[src/rtl/cargador_bloque.sv]
// Header loader and search sequencer for the proof-of-work unit.
// Collects NUM_BYTES header bytes over a valid/ready port, starts the search
// unit, bounds the search with a cycle timeout, and holds the result on a
// valid/ack port until the consumer takes it.
module cargador_bloque #(
  parameter int NUM_BYTES      = 12,
  parameter int CNT_W          = 24,
  parameter int TIMEOUT_CYCLES = 1000000
) (
  input  logic                   clk,
  input  logic                   reset,
  input  logic [7:0]             byte_in,
  input  logic                   byte_valid,
  output logic                   byte_ready,
  input  logic [7:0]             target_in,
  output logic [8*NUM_BYTES-1:0] bloque_bytes,
  output logic [7:0]             target,
  output logic                   inicio,
  input  logic                   terminado,
  input  logic [23:0]            hash,
  output logic                   res_valid,
  output logic [23:0]            res_hash,
  output logic [CNT_W-1:0]       res_ciclos,
  output logic                   res_timeout,
  input  logic                   res_ack
);

  // state     | meaning
  // CARGA     | accepting header bytes, byte_ready high
  // ARRANQUE  | one cycle: inicio raised, search pipeline filling, terminado ignored
  // BUSCA     | search running, cycle counter advancing, watching terminado/timeout
  // RESULTADO | result held on res_*, waiting for res_ack

  localparam int                BW         = 8 * NUM_BYTES;
  localparam int                BC_W       = $clog2(NUM_BYTES + 1);
  localparam logic [BC_W-1:0]   LAST_BYTE  = BC_W'(NUM_BYTES - 1);
  localparam logic [CNT_W-1:0]  LAST_CYCLE = CNT_W'(TIMEOUT_CYCLES - 1);

  typedef enum logic [1:0] {
    CARGA     = 2'd0,
    ARRANQUE  = 2'd1,
    BUSCA     = 2'd2,
    RESULTADO = 2'd3
  } state_t;

  state_t            state;
  logic [BC_W-1:0]   byte_cnt;
  logic [CNT_W-1:0]  ciclos;

  // Ready is decoded from the state but forced low while reset is held, so
  // the upstream source never sees a ready during reset.
  assign byte_ready = (state == CARGA) && !reset;

  // Sequencer: state, header assembly, search cycle counter and result capture.
  always_ff @(posedge clk or posedge reset) begin
    if (reset) begin
      state        <= CARGA;
      byte_cnt     <= '0;
      ciclos       <= '0;
      bloque_bytes <= '0;
      target       <= '0;
      inicio       <= 1'b0;
      res_valid    <= 1'b0;
      res_hash     <= '0;
      res_ciclos   <= '0;
      res_timeout  <= 1'b0;
    end else begin
      case (state)
        CARGA: begin
          // byte_ready is high throughout CARGA, so a handshake is byte_valid.
          if (byte_valid) begin
            bloque_bytes <= {bloque_bytes[BW-9:0], byte_in};
            if (byte_cnt == LAST_BYTE) begin
              target   <= target_in;
              byte_cnt <= '0;
              inicio   <= 1'b1;
              state    <= ARRANQUE;
            end else begin
              byte_cnt <= byte_cnt + BC_W'(1);
            end
          end
        end

        ARRANQUE: begin
          ciclos <= '0;
          state  <= BUSCA;
        end

        BUSCA: begin
          // A hit on the last allowed cycle is reported as a hit, not a timeout.
          if (terminado) begin
            res_hash    <= hash;
            res_ciclos  <= ciclos;
            res_timeout <= 1'b0;
            res_valid   <= 1'b1;
            inicio      <= 1'b0;
            state       <= RESULTADO;
          end else if (ciclos == LAST_CYCLE) begin
            res_hash    <= hash;
            res_ciclos  <= ciclos;
            res_timeout <= 1'b1;
            res_valid   <= 1'b1;
            inicio      <= 1'b0;
            state       <= RESULTADO;
          end else begin
            ciclos <= ciclos + CNT_W'(1);
          end
        end

        RESULTADO: begin
          if (res_ack) begin
            res_valid <= 1'b0;
            state     <= CARGA;
          end
        end

        default: begin
          state <= CARGA;
        end
      endcase
    end
  end

endmodule

[config.mk]
export PLATFORM = ihp-sg13g2
export DESIGN_NAME = cargador_bloque
export DESIGN_NICKNAME = d
export VERILOG_FILES = /design/src/rtl/cargador_bloque.sv
export SDC_FILE = /design/constraint.sdc
export NUM_CORES = 1
export LEC_CHECK = 0
export ABC_AREA = 0
export BUFFER_PORTS_ARGS = -buffer_cell sg13g2_buf_4
export CORE_ASPECT_RATIO = 0.7
export CORE_MARGIN = 24
export CORE_UTILIZATION = 57
export CTS_BUF_LIST = sg13g2_buf_16
export CTS_CLUSTER_SIZE = 5
export DETAILED_ROUTE_END_ITERATION = 6
export PLACE_DENSITY_LB_ADDON = 0.15
export SYNTH_ARGS = -nofsm -noshare
export SYNTH_HDL_FRONTEND = slang
export SYNTH_SLANG_ARGS = --single-unit
[constraint.sdc]
create_clock -name clk -period 8.1 [get_ports clk]
set_input_delay 0.81 -clock clk [delete_from_list [all_inputs] [get_ports clk]]
set_output_delay 0.81 -clock clk [all_outputs]
set_load 0.05 [all_outputs]
== Word-level counts from Yosys, hierarchy flattened ==
Cells that the tools add are included.

* Bits of input ports: 45
* Bits in registers: 185
* Output and inout bits: 156
* Word-level logic and storage cells: 61

* Equality and inequality tests: 11
* Mux-type cells: 24
* Reductions and logical operators: 14
* Add/subtract/negate cells: 2

{| class="wikitable"
|+ Operator list
! kind !! count
|-
| two-way mux 24 bit || 6
|-
| case mux 24 bit (2 select lines) || 1
|-
| adder 24 x 1 -> 24 bit (second input constant) || 1
|-
| equality test 24 x 20 -> 1 bit (second input constant) || 1
|-
| two-way mux 2 bit || 5
|-
| AND reduction 3 bit || 3
|-
| two-way mux 1 bit || 8
|-
| != test 2 bit (second input constant) || 4
|-
| case mux 2 bit (4 select lines) || 1
|-
| AND reduction 4 bit || 2
|-
| nonzero test 2 bit || 4
|-
| adder 4 x 1 -> 4 bit (second input constant) || 1
|-
| equality test 2 bit (second input constant) || 2
|-
| equality test 4 bit (second input constant) || 1
|-
| two-way mux 4 bit || 1
|-
| case mux 1 bit (2 select lines) || 2
|-
| AND reduction 2 bit || 2
|-
| != test 3 bit (second input constant) || 1
|-
| equality test 2 x 1 -> 1 bit (second input constant) || 1
|-
| logical NOT 2 bit || 1
|-
| != test 2 x 1 -> 1 bit (second input constant) || 1
|-
| logical AND 1 bit || 1
|-
| logical NOT 1 bit || 1
|}

== Logic depth before layout (Yosys ltp) ==
* Depth in word-level cells: 4
* Gate-level depth with buffers: 8
* Mapped depth without buffers: 5

== Least setup slack after synthesis ==
Ideal clock, no wire load.

* Kind: input to output
* From: in reset
* To: out byte_ready
* Buffers on the path: 0
* Data arrival time: 1,291 ps
* Setup slack: 5,999 ps
* Data required time: 7,290 ps
* Stages on the path: 1
* Cell sequence: nor3_1

* Longest elaborated chain between the ends: 2

{| class="wikitable"
|+ RTL lines
! item !! line !! RTL
|-
| start, declared || 11 || <nowiki>input logic reset,</nowiki>
|-
| logical NOT 1 bit (no line) || n/a ||
|-
| logical AND 1 bit || 52 || <nowiki>assign byte_ready = (state == CARGA) && !reset;</nowiki>
|-
| end, declared || 14 || <nowiki>output logic byte_ready,</nowiki>
|}

No other way between the ends.

== Worst setup path after layout ==
* From: reg ciclos[0]
* To: reg res_ciclos[9]

* Longest elaborated chain between the ends: 3

{| class="wikitable"
|+ RTL lines
! item !! line !! RTL
|-
| start, declared || 48 || <nowiki>logic [CNT_W-1:0] ciclos;</nowiki>
|-
| start signal, assigned || 106 || <nowiki>ciclos <= ciclos + CNT_W'(1);</nowiki>
|-
| equality test 24 x 20 -> 1 bit || 98 || <nowiki>end else if (ciclos == LAST_CYCLE) begin</nowiki>
|-
| nonzero test 2 bit (no line) || n/a ||
|-
| AND reduction 2 bit (no line) || n/a ||
|-
| end signal, assigned || 93 || <nowiki>res_ciclos <= ciclos;</nowiki>
|-
| end signal, assigned || 100 || <nowiki>res_ciclos <= ciclos;</nowiki>
|-
| end, declared || 23 || <nowiki>output logic [CNT_W-1:0] res_ciclos,</nowiki>
|}

No other way between the ends.
A chain may end at the register's enable or synchronous reset.

==> summary.md <==
| Metric | Value |
|---|---|
| Outcome | finished, violations left |
| Violated checks | max-fanout violations |
| Fillers | 681 |
| Crit path capture type | flop |
| DR DRC count | 0 |
| Tmin final | 2170 ps |
| Core Util, Final | 0.824 |
| Clock Path Buffers | 3 |
| Final Hold Vio Count | 0 |
| Hold path start | byte_cnt[1] |
| Post-CTS setup buffers | 0 |
| Root Buffer | buf_16 |
| Die X | 234 um |
| Initial DRC Count | 215 |
| Ys Warns | 1 |
| Power Density | 210 nW/um^2 |
| CTS tree | built |
| Hold crit path type | flop to flop |
| Actual slew at the worst max-slew pin | 377 ps |
| Worst-path maximum fanout | 7 |
| Die ar. | 41600 sq um |
| Switching portion of total power | 0.271 |
| Max Freq | 0.462 GHz |
| Final Slew Violations | 0 |
| R2R depth | 8 |
| TAP cells | 0 |
| Critical Path AT | 2330 ps |
| Vias in the first global route | 5581 |
| Sequential area share after synthesis | 0.659 |
| Area after DPL | 16800 sq um |
| Max-fanout violation count | 1 |
| Core area | 23100 sq um |
| VDD IR max | 3560 uV |
| RSZ-0062 raised after global routing | false |
| Post-synth top area cell | dfrbpq_1 |
| Die H | 178 um |
| Synth top area share | 0.659 |
| # setup viols final | 0 |
| Clock power frac | 0.303 |
| Cells after Synth | 538 |
| DR vias/cell | 6.30 |
| FF-to-FF setup slack | 5930 ps |
| Hold Crit Depth | 1 |
| Metal3 usage | 0.153 |
| CP Class | flop to flop |
| Syn_nets | 583 |
| Finished Cell Area | 19000 sq um |
| GRT Overall Usage | 0.0970 |
| H-tree depth | 5 |
| Worst hold path endpoint | byte_cnt[1] |
| Reg2reg end | res_ciclos[9] |
| Global route overflow | 0 |
| Synthesized area per cell | 25.6 sq um |
| Sequential power share | 0.436 |
| Post-route setup TNS | 0 ps |
| CP Data Required Time | 8260 ps |
| Nets | 856 |
| Largest net degree at the start of global routing | 17 |
| Port bufs | 200 |
| Final worst-path cycle share | 0.267 |
| Initial antenna violation count | 0 |
| GRT busiest layer | Metal2 |
| DP Wirelength | 22.5 mm |
| Rows | 33 |
| Post-Place Worst Slack | 5810 ps |
| Clk_skew | 8.03 ps |
| Starting Density | 0.595 |
| Clk Latency, worst-skew pair | 290 ps |
| Area grow syn2layout | 38.4% |
| Vias | 5139 |
| GRT Metal4 Usage | 0.000107 |
| Max-cap violations | 0 |
| Sink Count | 185 |
| Share of post-route cells with drive strength above 1 | 0.306 |
| Total CTS buffers | 49 |
| DRT Pass-1 Iters | 4 |
| Sw power | 1.09 mW |
| Combinational Power Share | 0.261 |
| Pleak | 476 nW |
| Setup ws final | 5930 ps |
| Post-route ant nets | 0 |
| Worst r2r src | ciclos[0] |
| Synthesized flop and latch total | 185 |
| Placed cells | 760 |
| Startpoint types | flop |
| Post-cts hold buffer count | 0 |
| Routed len/inst | 37.5 um |
| I/O pin count | 201 |
| Internal power | 2.92 mW |
| Gates resized, CTS repair | 0 |
| Cell variety after synth | 29 |
| First-pass GRT wire length | 45.0 mm |
| Max-Slew Margin vs Limit | 0.850 |
| DRT Wirelength | 30.6 mm |
| Layout Cells excl Fill | 816 |
| Mapped Area | 13800 sq um |
| Grt Metal2 use | 0.245 |
| Area contributors post-synth | dfrbpq_1 (66%), mux2_1 (21%), buf_1 (1.5%), nor2_1 (0.95%), nand4_1 (0.87%) |
| CTS clock-pin slew for the worst setup and hold paths | 20 ps |
| # diodes | 0 |
| GPL Wtd Cong | 0.574 |
[state kept, by name, indices dropped and copies added (netlist names)]
signal        flops
state             2
res_ciclos       24
byte_cnt          4
res_timeout       1
res_hash         24
target            8
res_valid         1
ciclos           24
bloque_bytes     96
inicio            1
[power by group through the flow]
stage	clock, mW	combinational (mW)	sequential, mW
global route	1.26	1.10	1.77
global placement	0	1.03	1.74
CTS	1.22	1.06	1.75
detailed placement	0	1.04	1.75
floorplan	0	0.301	2.09
finish	1.21	1.05	1.74
[cells in the mapped netlist]
cell type and number:
a21o_1 1, a21oi_1 13, a221oi_1 1, a22oi_1 1, and2_1 4, and3_1 3, and4_1 4, buf_1 29
buf_2 5, buf_4 5, dfrbpq_1 185, inv_1 13, mux2_1 157, nand2_1 10, nand2b_1 7, nand3_1 11
nand3b_1 2, nand4_1 11, nor2_1 18, nor2b_1 5, nor3_1 9, nor4_1 8, nor4_2 1, o21ai_1 13
or2_1 2, or3_1 9, or4_1 2, xnor2_1 8, xor2_1 1
[cell usage in the layout, fill, tap and decap left out]
| cell | count |
|---|---|
| xor2_1 | 1 |
| nand3_1 | 11 |
| and4_1 | 4 |
| nor2b_1 | 5 |
| a21oi_1 | 13 |
| a21o_1 | 1 |
| o21ai_1 | 13 |
| nor4_1 | 8 |
| a22oi_1 | 1 |
| or3_1 | 9 |
| or4_1 | 2 |
| nor2_1 | 18 |
| nand2_1 | 10 |
| a221oi_1 | 1 |
| nand3b_1 | 2 |
| buf_1 | 61 |
| xnor2_1 | 8 |
| dfrbpq_1 | 185 |
| and3_1 | 3 |
| nor4_2 | 1 |
| mux2_1 | 157 |
| or2_1 | 2 |
| and2_1 | 4 |
| nand4_1 | 11 |
| inv_1 | 20 |
| nand2b_1 | 7 |
| buf_16 | 49 |
| buf_4 | 200 |
| nor3_1 | 9 |
[routing by layer]
metal,vias up,wire [um],share of wire
Metal1,2602,-,-
Metal2,2465,16800,0.55
Metal3,70,13400,0.44
Metal4,2,336,0.011
Metal5,-,7,0.00023
[metrics by stage]
stage,power [mW],hold WS (ps)
global placement,2.77,272
finish,4.00,279
detailed placement,2.79,275
floorplan,2.39,260
CTS,4.02,281
global route,4.12,305
[layout make-up]
class	instances	area, sq um	area share
flip-flops and latches	185	9060	0.476
multi-input cells	301	4290	0.226
repair buffers	261	3350	0.176
clock buffers	49	2220	0.117
inverters	13	70.8	0.00372
clock inverters	7	38.1	0.00200
[kinds of logic (layout without fill, tap and decap cells)]
kind of cell              Yosys count  count (layout)  synth area share
AOI/OAI and AO/OA                  29              29            0.0199
and+or+nand+nor                   106             106            0.0757
DFF                               185             185             0.659
buffers and inverters              52             330            0.0290
muxes                             157             157             0.207
xor gates and xnor gates            9               9           0.00950
[worst max-delay path: stages (launching register included)]
cell	delay, ps
dfrbpq_1	240
and4_1	290
nand3_1	220
nor4_2	270
o21ai_1	270
buf_1	180
buf_1	180
buf_1	210
mux2_1	180
[how the worst max path moves through the flow]
stage / startpoint / end / slack, ps / cells past startpoint
6_report: ciclos[0] / res_ciclos[9] / 5930 / 8
5_1_grt: ciclos[0] / res_ciclos[9] / 5800 / 8
4_1_cts: ciclos[0] / res_ciclos[9] / 5980 / 8
3_5_place_dp: reset / ciclos[12] / 5810 / 7
3_3_place_gp: reset / ciclos[8] / 5870 / 7
2_1_floorplan: reset / bloque_bytes[0] / 3940 / 1
No activity file was read; power rests on OpenSTA's default activity.
